$ cat src/rtl/uart_programmer.sv
// Boot loader: 8N1 UART receiver feeding a segment-framed parser that writes
// 32-bit words into instruction ROM (adr[14]=0) or data RAM (adr[14]=1).
module uart_programmer #(
    parameter int CLKS_PER_BIT = 87
) (
    input  logic        upg_clk_i,
    input  logic        upg_rstn_i,
    input  logic        upg_rx_i,
    output logic        upg_wen_o,
    output logic [14:0] upg_adr_o,
    output logic [31:0] upg_dat_o,
    output logic        upg_done_o,
    output logic        upg_err_o
);
    localparam int CW = $clog2(CLKS_PER_BIT);
    localparam logic [CW-1:0] BIT_LAST  = CW'(CLKS_PER_BIT - 1);
    localparam logic [CW-1:0] HALF_LAST = CW'(CLKS_PER_BIT / 2 - 1);

    typedef enum logic [1:0] {RX_IDLE, RX_START, RX_DATA, RX_STOP} rx_state_e;
    typedef enum logic [2:0] {P_HDR, P_CNT_LO, P_CNT_HI, P_DATA, P_DONE} p_state_e;

    logic            sync1_q, sync2_q, rx_prev_q;
    rx_state_e       rx_state_q, rx_state_d;
    logic [CW-1:0]   tick_q, tick_d;
    logic [2:0]      bit_idx_q, bit_idx_d;
    logic [7:0]      shift_q, shift_d;
    logic            tick_end, half_end, byte_vld, frame_err;

    p_state_e        p_state_q, p_state_d;
    logic            last_q, last_d;
    logic [7:0]      cnt_lo_q, cnt_lo_d;
    logic [13:0]     words_q, words_d;
    logic [1:0]      byte_idx_q, byte_idx_d;
    logic [23:0]     word_q, word_d;
    logic [14:0]     adr_q, adr_d;
    logic [31:0]     dat_q, dat_d;
    logic            wen_q, wen_d, done_q, done_d, err_q, err_d;
    logic [13:0]     cnt_full;

    assign tick_end = (tick_q == BIT_LAST);
    assign half_end = (tick_q == HALF_LAST);
    // Bits [15:14] of the word count are deliberately dropped.
    assign cnt_full = {shift_q[5:0], cnt_lo_q};

    // State registers
    always_ff @(posedge upg_clk_i or negedge upg_rstn_i) begin
        if (!upg_rstn_i) begin
            sync1_q    <= 1'b1;
            sync2_q    <= 1'b1;
            rx_prev_q  <= 1'b1;
            rx_state_q <= RX_IDLE;
            tick_q     <= '0;
            bit_idx_q  <= '0;
            shift_q    <= '0;
            p_state_q  <= P_HDR;
            last_q     <= 1'b0;
            cnt_lo_q   <= '0;
            words_q    <= '0;
            byte_idx_q <= '0;
            word_q     <= '0;
            adr_q      <= '0;
            dat_q      <= '0;
            wen_q      <= 1'b0;
            done_q     <= 1'b0;
            err_q      <= 1'b0;
        end else begin
            sync1_q    <= upg_rx_i;
            sync2_q    <= sync1_q;
            rx_prev_q  <= sync2_q;
            rx_state_q <= rx_state_d;
            tick_q     <= tick_d;
            bit_idx_q  <= bit_idx_d;
            shift_q    <= shift_d;
            p_state_q  <= p_state_d;
            last_q     <= last_d;
            cnt_lo_q   <= cnt_lo_d;
            words_q    <= words_d;
            byte_idx_q <= byte_idx_d;
            word_q     <= word_d;
            adr_q      <= adr_d;
            dat_q      <= dat_d;
            wen_q      <= wen_d;
            done_q     <= done_d;
            err_q      <= err_d;
        end
    end

    // Next-state logic for both FSMs
    always_comb begin
        rx_state_d = rx_state_q;
        case (rx_state_q)
            RX_IDLE:  if (rx_prev_q && !sync2_q) rx_state_d = RX_START;
            RX_START: if (half_end) rx_state_d = sync2_q ? RX_IDLE : RX_DATA;
            RX_DATA:  if (tick_end && bit_idx_q == 3'd7) rx_state_d = RX_STOP;
            RX_STOP:  if (tick_end) rx_state_d = RX_IDLE;
            default:  rx_state_d = RX_IDLE;
        endcase

        p_state_d = p_state_q;
        if (byte_vld) begin
            case (p_state_q)
                P_HDR:    p_state_d = P_CNT_LO;
                P_CNT_LO: p_state_d = P_CNT_HI;
                P_CNT_HI: begin
                    if (cnt_full == 14'd0) p_state_d = last_q ? P_DONE : P_HDR;
                    else                   p_state_d = P_DATA;
                end
                P_DATA: begin
                    if (byte_idx_q == 2'd3 && words_q == 14'd1)
                        p_state_d = last_q ? P_DONE : P_HDR;
                end
                default:  p_state_d = p_state_q;
            endcase
        end
    end

    // Output / datapath logic
    always_comb begin
        tick_d     = tick_q + CW'(1);
        bit_idx_d  = bit_idx_q;
        shift_d    = shift_q;
        byte_vld   = 1'b0;
        frame_err  = 1'b0;
        case (rx_state_q)
            RX_IDLE:  tick_d = '0;
            RX_START: if (half_end) begin
                tick_d    = '0;
                bit_idx_d = '0;
            end
            RX_DATA:  if (tick_end) begin
                tick_d    = '0;
                shift_d   = {sync2_q, shift_q[7:1]};
                bit_idx_d = bit_idx_q + 3'd1;
            end
            RX_STOP:  if (tick_end) begin
                tick_d    = '0;
                byte_vld  = sync2_q;
                frame_err = !sync2_q;
            end
            default:  tick_d = '0;
        endcase

        last_d     = last_q;
        cnt_lo_d   = cnt_lo_q;
        words_d    = words_q;
        byte_idx_d = byte_idx_q;
        word_d     = word_q;
        adr_d      = adr_q;
        dat_d      = dat_q;
        wen_d      = 1'b0;
        // Done lags DONE-state entry by a cycle so it follows the final strobe.
        done_d     = done_q | (p_state_q == P_DONE);
        err_d      = err_q | frame_err;
        if (wen_q) adr_d[13:0] = adr_q[13:0] + 14'd1;
        if (byte_vld) begin
            case (p_state_q)
                P_HDR: begin
                    last_d = shift_q[7];
                    adr_d  = {shift_q[0], 14'd0};
                end
                P_CNT_LO: cnt_lo_d = shift_q;
                P_CNT_HI: begin
                    words_d    = cnt_full;
                    byte_idx_d = 2'd0;
                    if (cnt_full == 14'd0 && last_q) done_d = 1'b1;
                end
                P_DATA: begin
                    byte_idx_d = byte_idx_q + 2'd1;
                    case (byte_idx_q)
                        2'd0:    word_d[7:0]   = shift_q;
                        2'd1:    word_d[15:8]  = shift_q;
                        2'd2:    word_d[23:16] = shift_q;
                        default: begin
                            dat_d   = {shift_q, word_q};
                            wen_d   = 1'b1;
                            words_d = words_q - 14'd1;
                        end
                    endcase
                end
                default: ;
            endcase
        end
    end

    assign upg_wen_o  = wen_q;
    assign upg_adr_o  = adr_q;
    assign upg_dat_o  = dat_q;
    assign upg_done_o = done_q;
    assign upg_err_o  = err_q;
endmodule

$ cat config.mk
export PLATFORM = ihp-sg13g2
export DESIGN_NAME = uart_programmer
export DESIGN_NICKNAME = d
export VERILOG_FILES = /design/src/rtl/uart_programmer.sv
export SDC_FILE = /design/constraint.sdc
export NUM_CORES = 1
export LEC_CHECK = 0
export ABC_AREA = 1
export BUFFER_PORTS_ARGS = -buffer_cell sg13g2_buf_2
export CAP_MARGIN = 30
export CORE_ASPECT_RATIO = 0.75
export CORE_UTILIZATION = 50
export CTS_BUF_LIST = sg13g2_buf_16
export DETAILED_ROUTE_END_ITERATION = 8
export GPL_ROUTABILITY_DRIVEN = 0
export PLACE_DENSITY = 0.75
export SLEW_MARGIN = 25
export SYNTH_ARGS = -nofsm -noshare
export SYNTH_HDL_FRONTEND = slang
export SYNTH_SLANG_ARGS = --single-unit
export TNS_END_PERCENT = 30
$ cat constraint.sdc
create_clock -name upg_clk_i -period 1.5 [get_ports upg_clk_i]
set_input_delay 0.075 -clock upg_clk_i [delete_from_list [all_inputs] [get_ports upg_clk_i]]
set_output_delay 0.075 -clock upg_clk_i [all_outputs]
set_load 0.01 [all_outputs]
$ cat ihp-sg13g2_excerpts/config.mk
# From ihp-sg13g2/config.mk (excerpt)
# The design's config.mk overrides what is set with ?=.
export DONT_USE_CELLS += \
sg13g2_lgcp_1 \
sg13g2_sighold \
sg13g2_slgcp_1 \
sg13g2_dfrbp_2
export CORE_MARGIN ?= 17.5
export PLACE_DENSITY ?= 0.65
export MIN_ROUTING_LAYER    ?= Metal2
export MAX_ROUTING_LAYER    ?= Metal5
$ cat ihp-sg13g2_excerpts/tech.lef
# From ihp-sg13g2/lef/sg13g2_tech.lef (excerpt)
LAYER Metal2
  TYPE ROUTING ;
  DIRECTION VERTICAL ;
  PITCH 0.48 ;
  WIDTH 0.20 ;
END Metal2
LAYER Metal3
  TYPE ROUTING ;
  DIRECTION HORIZONTAL ;
  PITCH 0.42 ;
  WIDTH 0.20 ;
END Metal3
LAYER Metal4
  TYPE ROUTING ;
  DIRECTION VERTICAL ;
  PITCH 0.48 ;
  WIDTH 0.20 ;
END Metal4
LAYER Metal5
  TYPE ROUTING ;
  DIRECTION HORIZONTAL ;
  PITCH 0.42 ;
  WIDTH 0.20 ;
END Metal5
# From ihp-sg13g2/lef/sg13g2_stdcell.lef (excerpt)
SITE CoreSite
  CLASS CORE ;
  SIZE 0.48 BY 3.78 ;
END CoreSite
$ cat ihp-sg13g2_excerpts/setRC.tcl
# From ihp-sg13g2/setRC.tcl (excerpt)
# kohm/um and pF/um, for estimates until the routed wires are extracted.
set_layer_rc -layer Metal2 -resistance 2.53519E-03 -capacitance 1.69121E-04
set_layer_rc -layer Metal3 -resistance 1.54329E-03 -capacitance 1.82832E-04
set_layer_rc -layer Metal4 -resistance 6.31424E-04 -capacitance 1.66454E-04
set_layer_rc -layer Metal5 -resistance 6.84051E-04 -capacitance 8.57431E-05
set_wire_rc -signal -resistance 2.07259E-03 -capacitance 1.73072E-04
set_wire_rc -clock -resistance 2.48603E-03 -capacitance 1.44812E-04
$ cat ihp-sg13g2_excerpts/cells.lib
/* Parts of the Liberty data used for synthesis and timing (excerpt, values as in the source). It
   holds, for a selection of cell families, the type with the most total area after synthesis (run
   1). Some cells of the worst setup path after layout (run 1) are included. Delay tables are given
   for some arcs of that path. Of an arc's conditions, only those that set its delay on the path are
   kept. Further tables are examples, with their first few index points only. Everything else is
   left out. */
/* ihp-sg13g2/lib/sg13g2_stdcell_typ_1p20V_25C.lib */
library (sg13g2_stdcell_typ_1p20V_25C) {
  delay_model : table_lookup;
  capacitive_load_unit (1,pf);
  leakage_power_unit : "1pW";
  time_unit : "1ns";
  voltage_unit : "1V";
  nom_temperature : 25;
  nom_voltage : 1.2;
  operating_conditions (sg13g2_stdcell_typ_1p20V_25C) {
    process : 1;
    temperature : 25;
    voltage : 1.2;
  }
  power_lut_template (POWER_7x7ds1) {
    variable_1 : input_transition_time;
    variable_2 : total_output_net_capacitance;
  }
  lu_table_template (TIMING_DELAY_7x7ds1) {
    variable_1 : input_net_transition;
    variable_2 : total_output_net_capacitance;
  }
  power_lut_template (passive_POWER_7x1ds1) {
    variable_1 : input_transition_time;
  }
  cell (sg13g2_dfrbpq_1) {
    area : 48.9888;
    cell_leakage_power : 510.516;
    pin (Q) {
      direction : "output";
      function : "IQ";
      max_capacitance : 0.3;
    }
    pin (CLK) {
      direction : "input";
      capacitance : 0.00276968;
      internal_power () {
        rise_power (passive_POWER_7x1ds1) {
          index_1 ("0.0186, 0.0966, 0.174");
          values ( \
            "0.0110468, 0.0106605, 0.0106869" \
          );
        }
      }
    }
    pin (D) {
      direction : "input";
      capacitance : 0.00141962;
    }
    pin (RESET_B) {
      direction : "input";
      capacitance : 0.00508666;
    }
    ff (IQ,IQN) {
      clear : "RESET_B'";
      clocked_on : "CLK";
      next_state : "D";
    }
  }
  cell (sg13g2_inv_1) {
    area : 5.4432;
    cell_leakage_power : 63.0032;
    pin (Y) {
      direction : "output";
      function : "!(A)";
      max_capacitance : 0.3;
    }
    pin (A) {
      direction : "input";
      capacitance : 0.00286745;
    }
  }
  cell (sg13g2_mux2_1) {
    area : 18.144;
    cell_leakage_power : 246.339;
    pin (X) {
      direction : "output";
      function : "(!S*A0)+(S*A1)";
      max_capacitance : 0.3;
    }
    pin (A0) {
      direction : "input";
      capacitance : 0.00278055;
    }
    pin (A1) {
      direction : "input";
      capacitance : 0.00288461;
    }
    pin (S) {
      direction : "input";
      capacitance : 0.00505031;
    }
  }
  cell (sg13g2_nand2_1) {
    area : 7.2576;
    cell_leakage_power : 81.2456;
    pin (Y) {
      direction : "output";
      function : "!(A*B)";
      max_capacitance : 0.3;
    }
    pin (A) {
      direction : "input";
      capacitance : 0.00288593;
    }
    pin (B) {
      direction : "input";
      capacitance : 0.00297812;
    }
  }
  cell (sg13g2_nor3_2) {
    area : 16.3296;
    pin (Y) {
      direction : "output";
      function : "!(A+B+C)";
      max_capacitance : 0.6;
      timing () {
        related_pin : "C";
        timing_sense : negative_unate;
        timing_type : combinational;
        cell_rise (TIMING_DELAY_7x7ds1) {
          index_1 ("0.0186, 0.0966, 0.174, 0.3294, 0.6408, 1.263, 2.5074");
          index_2 ("0.001, 0.0468, 0.078, 0.1296, 0.216, 0.36, 0.6");
          values ( \
            "0.0462979, 0.253526, 0.390759, 0.617562, 0.997037, 1.62928, 2.68308", \
            "0.0695274, 0.282839, 0.420789, 0.648393, 1.02916, 1.66096, 2.71514", \
            "0.0837911, 0.313448, 0.451341, 0.678827, 1.05892, 1.69223, 2.74592", \
            "0.103388, 0.372808, 0.514885, 0.74282, 1.1224, 1.75539, 2.80949", \
            "0.131708, 0.469908, 0.631673, 0.872589, 1.25616, 1.88833, 2.94145", \
            "0.171893, 0.606864, 0.806901, 1.08925, 1.50625, 2.1514, 3.20189", \
            "0.229713, 0.794729, 1.05377, 1.40776, 1.91268, 2.63493, 3.73142" \
          );
        }
      }
    }
    pin (A) {
      direction : "input";
      capacitance : 0.00575969;
    }
    pin (B) {
      direction : "input";
      capacitance : 0.0057518;
    }
    pin (C) {
      direction : "input";
      capacitance : 0.00557185;
    }
  }
  cell (sg13g2_o21ai_1) {
    area : 9.072;
    cell_leakage_power : 126.64;
    pin (Y) {
      direction : "output";
      function : "!((A1+A2)*B1)";
      max_capacitance : 0.3;
      timing () {
        related_pin : "B1";
        timing_sense : negative_unate;
        timing_type : combinational;
        when : "(!A1 * A2)";
        cell_rise (TIMING_DELAY_7x7ds1) {
          index_1 ("0.0186, 0.0966, 0.174, 0.3294, 0.6408, 1.263, 2.5074");
          index_2 ("0.001, 0.0234, 0.039, 0.0648, 0.108, 0.18, 0.3");
          values ( \
            "0.0262113, 0.103863, 0.156151, 0.242507, 0.386914, 0.627693, 1.0289", \
            "0.049992, 0.147256, 0.200681, 0.287231, 0.43188, 0.672791, 1.0747", \
            "0.0625123, 0.18345, 0.241251, 0.329751, 0.474512, 0.715363, 1.11694", \
            "0.0802571, 0.241576, 0.311932, 0.411152, 0.56194, 0.803997, 1.20556", \
            "0.103777, 0.328262, 0.421662, 0.547293, 0.722422, 0.979961, 1.38616", \
            "0.13537, 0.446501, 0.576663, 0.744918, 0.972709, 1.28196, 1.72688", \
            "0.176977, 0.604649, 0.788552, 1.02673, 1.33513, 1.7471, 2.29607" \
          );
        }
      }
      internal_power () {
        related_pin : "B1";
        rise_power (POWER_7x7ds1) {
          index_1 ("0.0186, 0.0966, 0.174");
          index_2 ("0.001, 0.0234");
          values ( \
            "0.00172614, 0.00224959", \
            "0.00156982, 0.00200902", \
            "0.00172095, 0.00186158" \
          );
        }
      }
    }
    pin (A1) {
      direction : "input";
      capacitance : 0.00337155;
    }
    pin (A2) {
      direction : "input";
      capacitance : 0.0033406;
    }
    pin (B1) {
      direction : "input";
      capacitance : 0.00320963;
    }
  }
}
# Cells and area after synthesis (run 1), for the excerpt's cell types

Instances and area:

| library cell     | count | area (sq um) |
|---|---|---|
| dfrbpq_1         | 125   | 6123.6 |
| o21ai_1          | 78    | 707.6 |
| nand2_1          | 92    | 667.7 |
| mux2_1           | 24    | 435.5 |
| inv_1            | 58    | 315.7 |
| nor3_2           | 6     | 98.0 |
| other types (23) | 167   | 1536.6 |
| all cells        | 550   | 9884.7 |

# Slew, load and delay along the final worst setup path (run 1)

Extracted parasitics: loads include the wires, and delays are computed at the effective capacitance, not at the whole load.

Path type: reg-to-reg
Clock arrival at the launching flip-flop: 0.2796 ns

Arc by arc:

| library cell | arc    | edge in and out | wire delay to the input (ns) | input transition (ns) | fanout | load (pF) | cell delay (ns) | output arrival (ns) |
|---|---|---|---|---|---|---|---|---|
| dfrbpq_1     | CLK->Q | rise->fall      | 0.0000                       | 0.0191                | 5      | 0.0170    | 0.1936          | 0.4732 |
| nand2b_2     | A_N->Y | fall->fall      | 0.0001                       | 0.0600                | 3      | 0.0150    | 0.1362          | 0.6095 |
| nor3_2       | C->Y   | fall->rise      | 0.0002                       | 0.0646                | 1      | 0.0076    | 0.0905          | 0.7002 |
| nand2_2      | A->Y   | rise->fall      | 0.0001                       | 0.0880                | 4      | 0.0170    | 0.0880          | 0.7882 |
| nor4_1       | D->Y   | fall->rise      | 0.0002                       | 0.0705                | 1      | 0.0070    | 0.1601          | 0.9485 |
| nand4_1      | C->Y   | rise->fall      | 0.0001                       | 0.1765                | 2      | 0.0146    | 0.2392          | 1.1879 |
| buf_2        | A->X   | fall->fall      | 0.0002                       | 0.1963                | 6      | 0.0266    | 0.1624          | 1.3505 |
| a21oi_1      | B1->Y  | fall->rise      | 0.0003                       | 0.0571                | 1      | 0.0083    | 0.1022          | 1.4530 |
| nand2_1      | A->Y   | rise->fall      | 0.0001                       | 0.0997                | 1      | 0.0073    | 0.0853          | 1.5385 |
| o21ai_1      | B1->Y  | fall->rise      | 0.0001                       | 0.0643                | 1      | 0.0035    | 0.0501          | 1.5887 |

Arrival time: 1.5888 ns
Data required time: 1.6428 ns
Slack: 0.0541 ns

==> flow_metrics.tcl, run 1 <==
set metrics [dict create \
    outcome "complete, but fails checks" \
    violations "max-fanout violations" \
    rsz0062_at_grt "true" \
    holdWs_ns 0.188 \
    tap_cells 0 \
    viasPerCell 6.27 \
    cp-end-kind "flip-flop" \
    synth_area_um2 9880 \
    fmax_ghz 0.692 \
    drv_cap 0 \
    critPathTopFamily "simple AND/OR/NAND/NOR gates" \
    grt-ovfl-total 0 \
    grt_pass1_vias 4454 \
    regToRegStartpoint "tick_q[0]$_DFF_PN0_" \
    synth_xor_area_frac 0.00441 \
    die_h_um 157 \
    io_pins 53 \
    die_x_um 197 \
    dieArea_um2 30900 \
    drt_iter0_drc 240 \
    placed_area_um2 10700 \
    core_um2 19000 \
    wl_um 19000 \
    num_rows 31 \
    maxSlewViolCount 0 \
    cpPeakStageDelay_ns 0.24 \
    critPathArrivalTime_ns 1.59 \
    dp_slack_ns -0.0285 \
    timing.rr.end "words_q[10]$_DFFE_PN0P_" \
    ant_nets 0 \
    vias 4500 \
    antenna_found_initial 0 \
    clk_pin_slew_worst_paths_ns 0.02 \
    max-vdd-ir-drop_mv 19.1 \
    antenna_cells 0 \
    crit_path_max_fanout 6 \
    tightest_slew_ns 0.302 \
    finalCritPeriodShare 0.964 \
    finalInstanceArea_um2 13100 \
    clock-root-buffer "buf_16" \
    drcViolationCount 0 \
    cts_max_level 5 \
    fin_crit_ns 1.45 \
    final_cell_mix "121 x dfrbpq_1, 90 x nand2_1, 78 x o21ai_1" \
    reg2reg_depth 9 \
    slowest_stage "nand4_1" \
    drv_fanout 1 \
    postSynthAreaPerCell_um2 18.0 \
    grt_start_max_net_pins 17 \
    synth-simple-area-share 0.177 \
    wire_per_inst_um 26.5 \
    cts.path.max_buffers 3 \
    synth.ff_latch_count 125 \
    grt.total_usage 0.0829 \
    power_density_nw_per_um2 846 \
    area.growth.synth_to_final_pct 33.0 \
    cp_num_buf_inv 1 \
    clkLatencyLatePin_ns 0.29 \
    synth_comb_area_leader "simple AND/OR/NAND/NOR gates" \
    final_common_cell "dfrbpq_1" \
    syn_inst 550 \
    critPathLaunchType "flip-flop" \
    crit_start "tick_q[0]$_DFF_PN0_" \
    hpwl_um 12700 \
    port_buffers 52 \
    critical_path.endpoint "words_q[10]$_DFFE_PN0P_" \
    ys_types 29 \
    synth_mux_area_frac 0.0441 \
    drive_gt1_frac 0.212 \
    fin_ws_ns 0.0541 \
    path_class "reg -> reg" \
    initial_utilization 0.521 \
    hold_violations 0 \
    critPathRequiredTime_ns 1.64 \
    grt_pass1_wl_um 29500 \
    setup_viol 0 \
    final_nets 720 \
    worstHoldPathType "reg -> reg" \
    dr.pass1.iters 4 \
    crit_cells 9 \
    synth_compound_area_frac 0.101 \
    cts_sinks 125 \
    fin_skew_ns 0.0160 \
    yosysSeqAreaShare 0.620 \
    cts_buffers 49 \
    relSlewSlack 0.880 \
    cts_tree "done" \
    r2r_slack_ns 0.05 \
    path_cells "nand2b_2 > nor3_2 > nand2_2 > nor4_1 > nand4_1 > buf_2 > a21oi_1 > nand2_1 > o21ai_1" \
    yosysWarnings 1 \
    syn_nets 553 \
    p_leak_nw 494 \
]
-- state kept, by name (all words and copies together) (netlist names) --
signal	count
rx_prev_q	1
upg_err_o	1
shift_q	8
sync1_q	1
bit_idx_q	3
upg_wen_o	1
byte_idx_q	2
rx_state_q	2
words_q	14
upg_dat_o	32
upg_done_o	1
last_q	1
cnt_lo_q	8
upg_adr_o	15
tick_q	7
p_state_q	3
word_q	24
sync2_q	1
-- cells in the mapped netlist --
cell | n | area (um^2)
nand2b_1 | 9 | 81.6
buf_2 | 9 | 81.6
nor3_1 | 20 | 181
nor2b_2 | 1 | 12.7
nor2_1 | 41 | 298
buf_1 | 10 | 72.6
nor3_2 | 6 | 98.0
mux2_1 | 24 | 435
a21oi_2 | 1 | 14.5
a21o_1 | 2 | 25.4
nor2b_1 | 6 | 54.4
nand3_1 | 13 | 118
dfrbpq_1 | 125 | 6120
buf_4 | 2 | 29.0
a21oi_1 | 23 | 209
and2_1 | 1 | 9.07
nand2_1 | 92 | 668
inv_1 | 58 | 316
o21ai_1 | 78 | 708
nor4_2 | 1 | 21.8
a22oi_1 | 4 | 43.4
nand2b_2 | 1 | 14.5
nor2_2 | 2 | 21.8
buf_8 | 1 | 23.6
xnor2_1 | 3 | 43.5
nand4_1 | 6 | 65.3
inv_2 | 1 | 7.26
nand2_2 | 6 | 65.3
nor4_1 | 4 | 43.5
-- layer usage --
metal | up-vias | global-route usage | routed length [um]
Metal1 | 2260 | - | -
Metal4 | 2 | 0.00118 | 702
Metal3 | 147 | 0.131 | 8360
Metal5 | - | 0 | 2
Metal2 | 2091 | 0.209 | 9950
-- through the flow --
stage	std cells	setup TNS (ns)	power [W]	utilization
2_1_floorplan	550	0	0.00481	-
3_3_place_gp	647	0	0.00489	0.563
3_5_place_dp	647	-0.0285	0.00490	0.563
4_1_cts	708	0	0.0111	0.686
5_1_grt	718	-0.333	0.0114	0.694
6_report	718	0	0.0111	0.694
-- cell families after synthesis --
group	after synthesis
AOI/OAI and AO/OA	108
xor gates and xnor gates	3
buffers and inverters	81
DFF	125
muxes	24
and+or+nand+nor	209
-- how the worst min path moves through the flow --
stage | slack, ns | start | endpoint | depth (start not counted)
after CTS | 0.19 | sync1_q$_DFF_PN1_ | sync2_q$_DFF_PN1_ | 0
after detailed placement | 0.19 | upg_rx_i | sync1_q$_DFF_PN1_ | 2
after global placement | 0.19 | sync1_q$_DFF_PN1_ | sync2_q$_DFF_PN1_ | 0
final | 0.19 | sync1_q$_DFF_PN1_ | sync2_q$_DFF_PN1_ | 0
after global routing | 0.19 | sync1_q$_DFF_PN1_ | sync2_q$_DFF_PN1_ | 0
after floorplan | 0.13 | upg_rx_i | sync1_q$_DFF_PN1_ | 1
-- report_power, final --
part / switching [W] / internal, W / total [W]
logic: 0.000153 / 0.0000768 / 0.000230
registers: 0.0000401 / 0.00461 / 0.00465
clock network: 0.00152 / 0.00473 / 0.00624
total: 0.00171 / 0.00941 / 0.0111
-- timing repair --
action / CTS / global route
pin swaps: 5 / 7
endpoints found under the setup margin: 3 / 57
resized for setup: 0 / 19
setup buffers: 8 / 10
hold buffers: 1 / 0
endpoints found under the hold margin: 1 / 0
-- area by class of cell --
class,count,area (um^2)
sequential,125,6130
clock buffer,49,2220
multi-input combinational,344,3240
inverter,59,327
fill,777,5810
clock inverter,3,16.3
timing repair buffer,138,1210
No activity file was read; power rests on OpenSTA's default activity.
==> inputs of run 2 (changes only) <==
--- a/config.mk
+++ b/config.mk
@@ -8,12 +8,14 @@
 export ABC_AREA = 1
 export BUFFER_PORTS_ARGS = -buffer_cell sg13g2_buf_2
 export CAP_MARGIN = 30
+export CELL_PAD_IN_SITES_DETAIL_PLACEMENT = 2
+export CELL_PAD_IN_SITES_GLOBAL_PLACEMENT = 2
 export CORE_ASPECT_RATIO = 0.75
-export CORE_UTILIZATION = 50
+export CORE_UTILIZATION = 40
 export CTS_BUF_LIST = sg13g2_buf_16
 export DETAILED_ROUTE_END_ITERATION = 8
 export GPL_ROUTABILITY_DRIVEN = 0
-export PLACE_DENSITY = 0.75
+export PLACE_DENSITY = 0.84
 export SLEW_MARGIN = 25
 export SYNTH_ARGS = -nofsm -noshare
 export SYNTH_HDL_FRONTEND = slang
==> run 2 against run 1 <==
  * The flow still finishes with violations (max-fanout violations)
  * Maximum frequency shrank 2.6%
  * Clock skew decreased by 0.0063 ns
  * Register-to-register slack worse by 0.04 ns
  * Core utilization down 14 points
  * Design area increased by 1.2%
==> flow_metrics.tcl, run 2 (synthesis results as in run 1) <==
set metrics [dict create \
    drcViolationCount 0 \
    hold_violations 0 \
    regArea_um2 6130 \
    max-vdd-ir-drop_mv 12.5 \
    power_density_nw_per_um2 850 \
    wl_um 26500 \
    die_h_um 171 \
    drive_gt1_frac 0.214 \
    dr.pass1.iters 4 \
    vias 4704 \
    grt_pass1_vias 5043 \
    post-route-util 0.556 \
    outcome "complete, but fails checks" \
    clk_pin_slew_worst_paths_ns 0.02 \
    ant_nets 0 \
    crit_path_max_fanout 6 \
    drv_fanout 1 \
    maxSlewViolCount 0 \
    finalCritPeriodShare 0.990 \
    reg2reg_depth 9 \
    fmax_ghz 0.673 \
    clock-root-buffer "buf_16" \
    tap_cells 0 \
    multiInputGateArea_um2 3260 \
    violations "max-fanout violations" \
    grt-ovfl-total 0 \
    setup_viol 0 \
    cts_max_level 5 \
    fill_cells 1348 \
    fin_skew_ns 0.00977 \
    cts.path.max_buffers 3 \
    area.growth.synth_to_final_pct 34.6 \
    final_common_cell "dfrbpq_1" \
    clkLatencyLatePin_ns 0.29 \
    rsz0062_at_grt "true" \
    critPathLaunchType "flip-flop" \
    antenna_cells 0 \
    largest_reg_flops 32 \
    fin_crit_ns 1.48 \
    path_class "reg -> reg" \
    r2r_slack_ns 0.02 \
    cts_buffers 49 \
    critPathRequiredTime_ns 1.63 \
    viasPerCell 6.43 \
    tightest_slew_ns 0.273 \
    num_rows 35 \
    regToRegStartpoint "tick_q[0]$_DFF_PN0_" \
    worstHoldPathType "in -> async" \
    wire_per_inst_um 36.2 \
    antenna_found_initial 0 \
    drt_iter0_drc 230 \
    grt.total_usage 0.0952 \
    cp-end-kind "flip-flop" \
    relSlewSlack 0.891 \
    hpwl_um 16100 \
    p_leak_nw 771 \
    holdWs_ns 0.173 \
    dieArea_um2 37100 \
    port_buffers 52 \
    final_cell_mix "120 x dfrbpq_1, 90 x nand2_1, 78 x o21ai_1" \
    timing.rr.end "word_q[5]$_DFFE_PN0P_" \
    cts_tree "done" \
    core_um2 23900 \
    grt_pass1_wl_um 39500 \
    critPathArrivalTime_ns 1.61 \
    grt_start_max_net_pins 17 \
    drv_cap 0 \
    final_nets 734 \
    die_x_um 217 \
    initial_utilization 0.413 \
    cts_sinks 125 \
    io_pins 53 \
]
run 2: timing repair:
item / CTS / global route
cloned: 0 / 0
hold buffers: 1 / 0
setup buffers: 4 / 19
hold endpoints to repair: 1 / 0
pin swaps: 5 / 10
resized for setup: 1 / 31
endpoints found under the setup margin: 22 / 55
run 2: where the power goes:
| group | total (W) | switching (W) | internal [W] |
|---|---|---|---|
| clock | 0.00637 | 0.00164 | 0.00473 |
| combinational | 0.000300 | 0.000208 | 0.0000923 |
| sequential | 0.00464 | 0.0000267 | 0.00461 |
run 2: metrics by stage:
step	power (W)	TNS [ns]	worst slack [ns]	instance area (um^2)	instances
6_report	0.0113	0	0.0151	13300	732
4_1_cts	0.0113	0	0.000335	13000	713
5_1_grt	0.0116	-0.805	-0.0863	13300	732
3_3_place_gp	0.00491	0	0.0670	10700	656
3_5_place_dp	0.00495	0	0.00548	10700	656
2_1_floorplan	0.00481	0	0.163	9880	550
run 2: worst max-delay path, stage by stage (launching register included):
cell	delay, ns
dfrbpq_1	0.17
nand2b_2	0.12
nor3_2	0.09
nand2_2	0.08
nor4_2	0.17
buf_4	0.16
buf_8	0.08
nand3_1	0.15
buf_2	0.16
o21ai_1	0.16
run 2: how the worst max path moves through the flow:
stage | from | endpoint | slack, ns
after floorplan | tick_q[0]$_DFF_PN0_ | words_q[7]$_DFFE_PN0P_ | 0.16
after global placement | tick_q[0]$_DFF_PN0_ | upg_dat_o[12]$_DFFE_PN0P_ | 0.07
after detailed placement | tick_q[0]$_DFF_PN0_ | upg_dat_o[4]$_DFFE_PN0P_ | 0.005
after CTS | upg_wen_o$_DFF_PN0_ | upg_adr_o[13]$_DFF_PN0_ | 0.0003
after global routing | tick_q[0]$_DFF_PN0_ | word_q[5]$_DFFE_PN0P_ | -0.09
final | tick_q[0]$_DFF_PN0_ | word_q[5]$_DFFE_PN0P_ | 0.02
run 2: layer usage:
| metal | up-vias | track usage | wire length [um] |
|---|---|---|---|
| Metal3 | 62 | 0.135 | 10500 |
| Metal4 | 0 | 0.00209 | 490 |
| Metal5 | - | 0 | 0 |
| Metal1 | 2290 | - | - |
| Metal2 | 2352 | 0.261 | 15500 |
run 2: layout make-up:
| class | count | area share |
|---|---|---|
| flip-flops and latches | 125 | 0.461 |
| multi-input cells | 344 | 0.245 |
| clock inverters | 3 | 0.00123 |
| inverters | 59 | 0.0247 |
| repair buffers | 152 | 0.101 |
| clock buffers | 49 | 0.167 |
==> inputs of run 3 (changes only) <==
==> constraint.sdc (replaced) <==
create_clock -name upg_clk_i -period 1.7 [get_ports upg_clk_i]
set_input_delay 0.085 -clock upg_clk_i [delete_from_list [all_inputs] [get_ports upg_clk_i]]
set_output_delay 0.085 -clock upg_clk_i [all_outputs]
set_load 0.01 [all_outputs]
==> run 3 against run 2 <==
  * The run still ends with max-fanout violations unresolved
  * Global-route usage decreased by 0.068 points
  * Core utilization fell by 1.4 points
  * Register-to-register slack is essentially flat
  * Sequential power fell by 12%
  * Flip-flop and latch count is the same
  * Via count decreased by 2.0%
  * Routed wire length down 0.14%
  * Critical endpoint is now upg_dat_o[3]$_DFFE_PN0P_
  * Largest cell class unchanged
  * Largest power group unchanged
==> flow_metrics.tcl, run 3 (synthesis results as in run 1) <==
set metrics [dict create \
    outcome "complete, but fails checks" \
    violations "max-fanout violations" \
    cp-end-kind "flip-flop" \
    critPathRequiredTime_ns 1.86 \
    tightest_slew_ns 0.303 \
    fin_tns_setup_ns 0 \
    p_leak_nw 787 \
    grt_pass1_wl_um 39200 \
    final_cell_mix "123 x dfrbpq_1, 92 x nand2_1, 78 x o21ai_1" \
    hold_violations 0 \
    drt-metal2-wl_um 14900 \
    relSlewSlack 0.879 \
    drcViolationCount 0 \
    dr.pass1.iters 4 \
    max-vdd-ir-drop_mv 22.5 \
    crit_path_max_fanout 8 \
    vias 4611 \
    clk_pin_slew_worst_paths_ns 0.02 \
    worstHoldPathType "in -> async" \
    power_w 0.00996 \
    core_um2 23900 \
    reg2reg_depth 10 \
    wire_per_inst_um 37.5 \
    num_rows 35 \
    dp_slack_ns 0.0809 \
    area.growth.synth_to_final_pct 31.3 \
    drt_iter0_drc 336 \
    fin_ws_ns 0.0239 \
    ant_nets 0 \
    wl_um 26500 \
    finalCritPeriodShare 0.986 \
    viasPerCell 6.52 \
    fin_crit_ns 1.68 \
    die_x_um 217 \
    clkLatencyLatePin_ns 0.29 \
    critPathArrivalTime_ns 1.84 \
    io_pins 53 \
    grt.total_usage 0.0945 \
    maxSlewViolCount 0 \
    wl_metal3_um 10900 \
    dr_wl_metal4_um 709 \
    path_class "reg -> reg" \
    top_layer "Metal4" \
    grt_start_max_net_pins 17 \
    critPathLaunchType "flip-flop" \
    hpwl_um 15600 \
    cts_buffers 49 \
    cts_max_level 5 \
    grt_pass1_vias 4959 \
    dieArea_um2 37100 \
    final_common_cell "dfrbpq_1" \
    clock-root-buffer "buf_16" \
    drv_cap 0 \
    drv_fanout 1 \
    grt-ovfl-total 0 \
    port_buffers 52 \
    antenna_cells 0 \
    power_density_nw_per_um2 767 \
    cts.path.max_buffers 3 \
    placed_area_um2 10600 \
    tap_cells 0 \
    largest_reg_flops 32 \
    fin_skew_ns 0.0154 \
    finalInstanceArea_um2 13000 \
    initial_utilization 0.413 \
    antenna_found_initial 0 \
    drive_gt1_frac 0.192 \
    cts_sinks 125 \
    cts_tree "done" \
    setup_viol 0 \
    fmax_ghz 0.597 \
    die_h_um 171 \
    final_nets 709 \
]
## run 3: changes by cell type in the layout (fill, tap and decap cells not counted), moves of 3 or more
cell	change
inv_1	+3
dfrbpq_1	+3
inv_2	-3
nor2_2	-3
buf_4	-6
buf_1	-16
dfrbpq_2	-3
buf_8	-4
nor2_1	+3
## run 3: timing repair
item | CTS | global route
hold endpoints to repair | 1 | 0
pin swaps | 2 | 7
resized for setup | 0 | 6
endpoints found under the setup margin | 3 | 33
cloned | 0 | 0
setup buffers | 3 | 15
hold buffers | 1 | 0
## run 3: area by class of cell
type | count | area, um^2
Timing Repair Buffer | 127 | 1060
Fill cell | 1363 | 11000
Sequential cell | 125 | 6130
Inverter | 59 | 323
Clock inverter | 3 | 16.3
Multi-Input combinational cell | 344 | 3230
Clock buffer | 49 | 2220
## run 3: metal layers
layer   vias up  track usage
Metal3       92        0.139
Metal5        -            0
Metal4        0      0.00295
Metal1     2238            -
Metal2     2281        0.252
## run 3: power breakdown
part | switching [W] | internal, W
sequential | 0.0000403 | 0.00406
clock | 0.00146 | 0.00417
combinational | 0.000153 | 0.0000681
total | 0.00165 | 0.00830
## run 3: worst paths after layout
kind,startpoint,end,slack (ns)
min reg2reg,sync1_q$_DFF_PN1_,sync2_q$_DFF_PN1_,0.19
min,upg_rstn_i,upg_done_o$_DFF_PN0_,0.07
max in group asynchronous,upg_rstn_i,upg_dat_o[15]$_DFFE_PN0P_,0.99
max,tick_q[0]$_DFF_PN0_,upg_dat_o[3]$_DFFE_PN0P_,0.02
min in group upg_clk_i,sync1_q$_DFF_PN1_,sync2_q$_DFF_PN1_,0.19
max reg2reg,tick_q[0]$_DFF_PN0_,upg_dat_o[3]$_DFFE_PN0P_,0.02
## run 3: worst max-delay path, cell delays in order (launching register included)
cell and delay [ns]:
dfrbpq_1 0.20, nand2b_2 0.14, nor3_2 0.09, nand2_2 0.10, nor4_2 0.15, buf_2 0.13, buf_1 0.10, nand2_1 0.07
buf_2 0.16, buf_1 0.22, mux2_1 0.20
## run 3: metrics by stage
step	hold slack [ns]	util	instances
after floorplan	0.136	-	550
after global placement	0.185	0.442	636
after detailed placement	0.188	0.442	636
after CTS	0.0716	0.537	692
after global routing	0.0632	0.542	707
final	0.0657	0.542	707
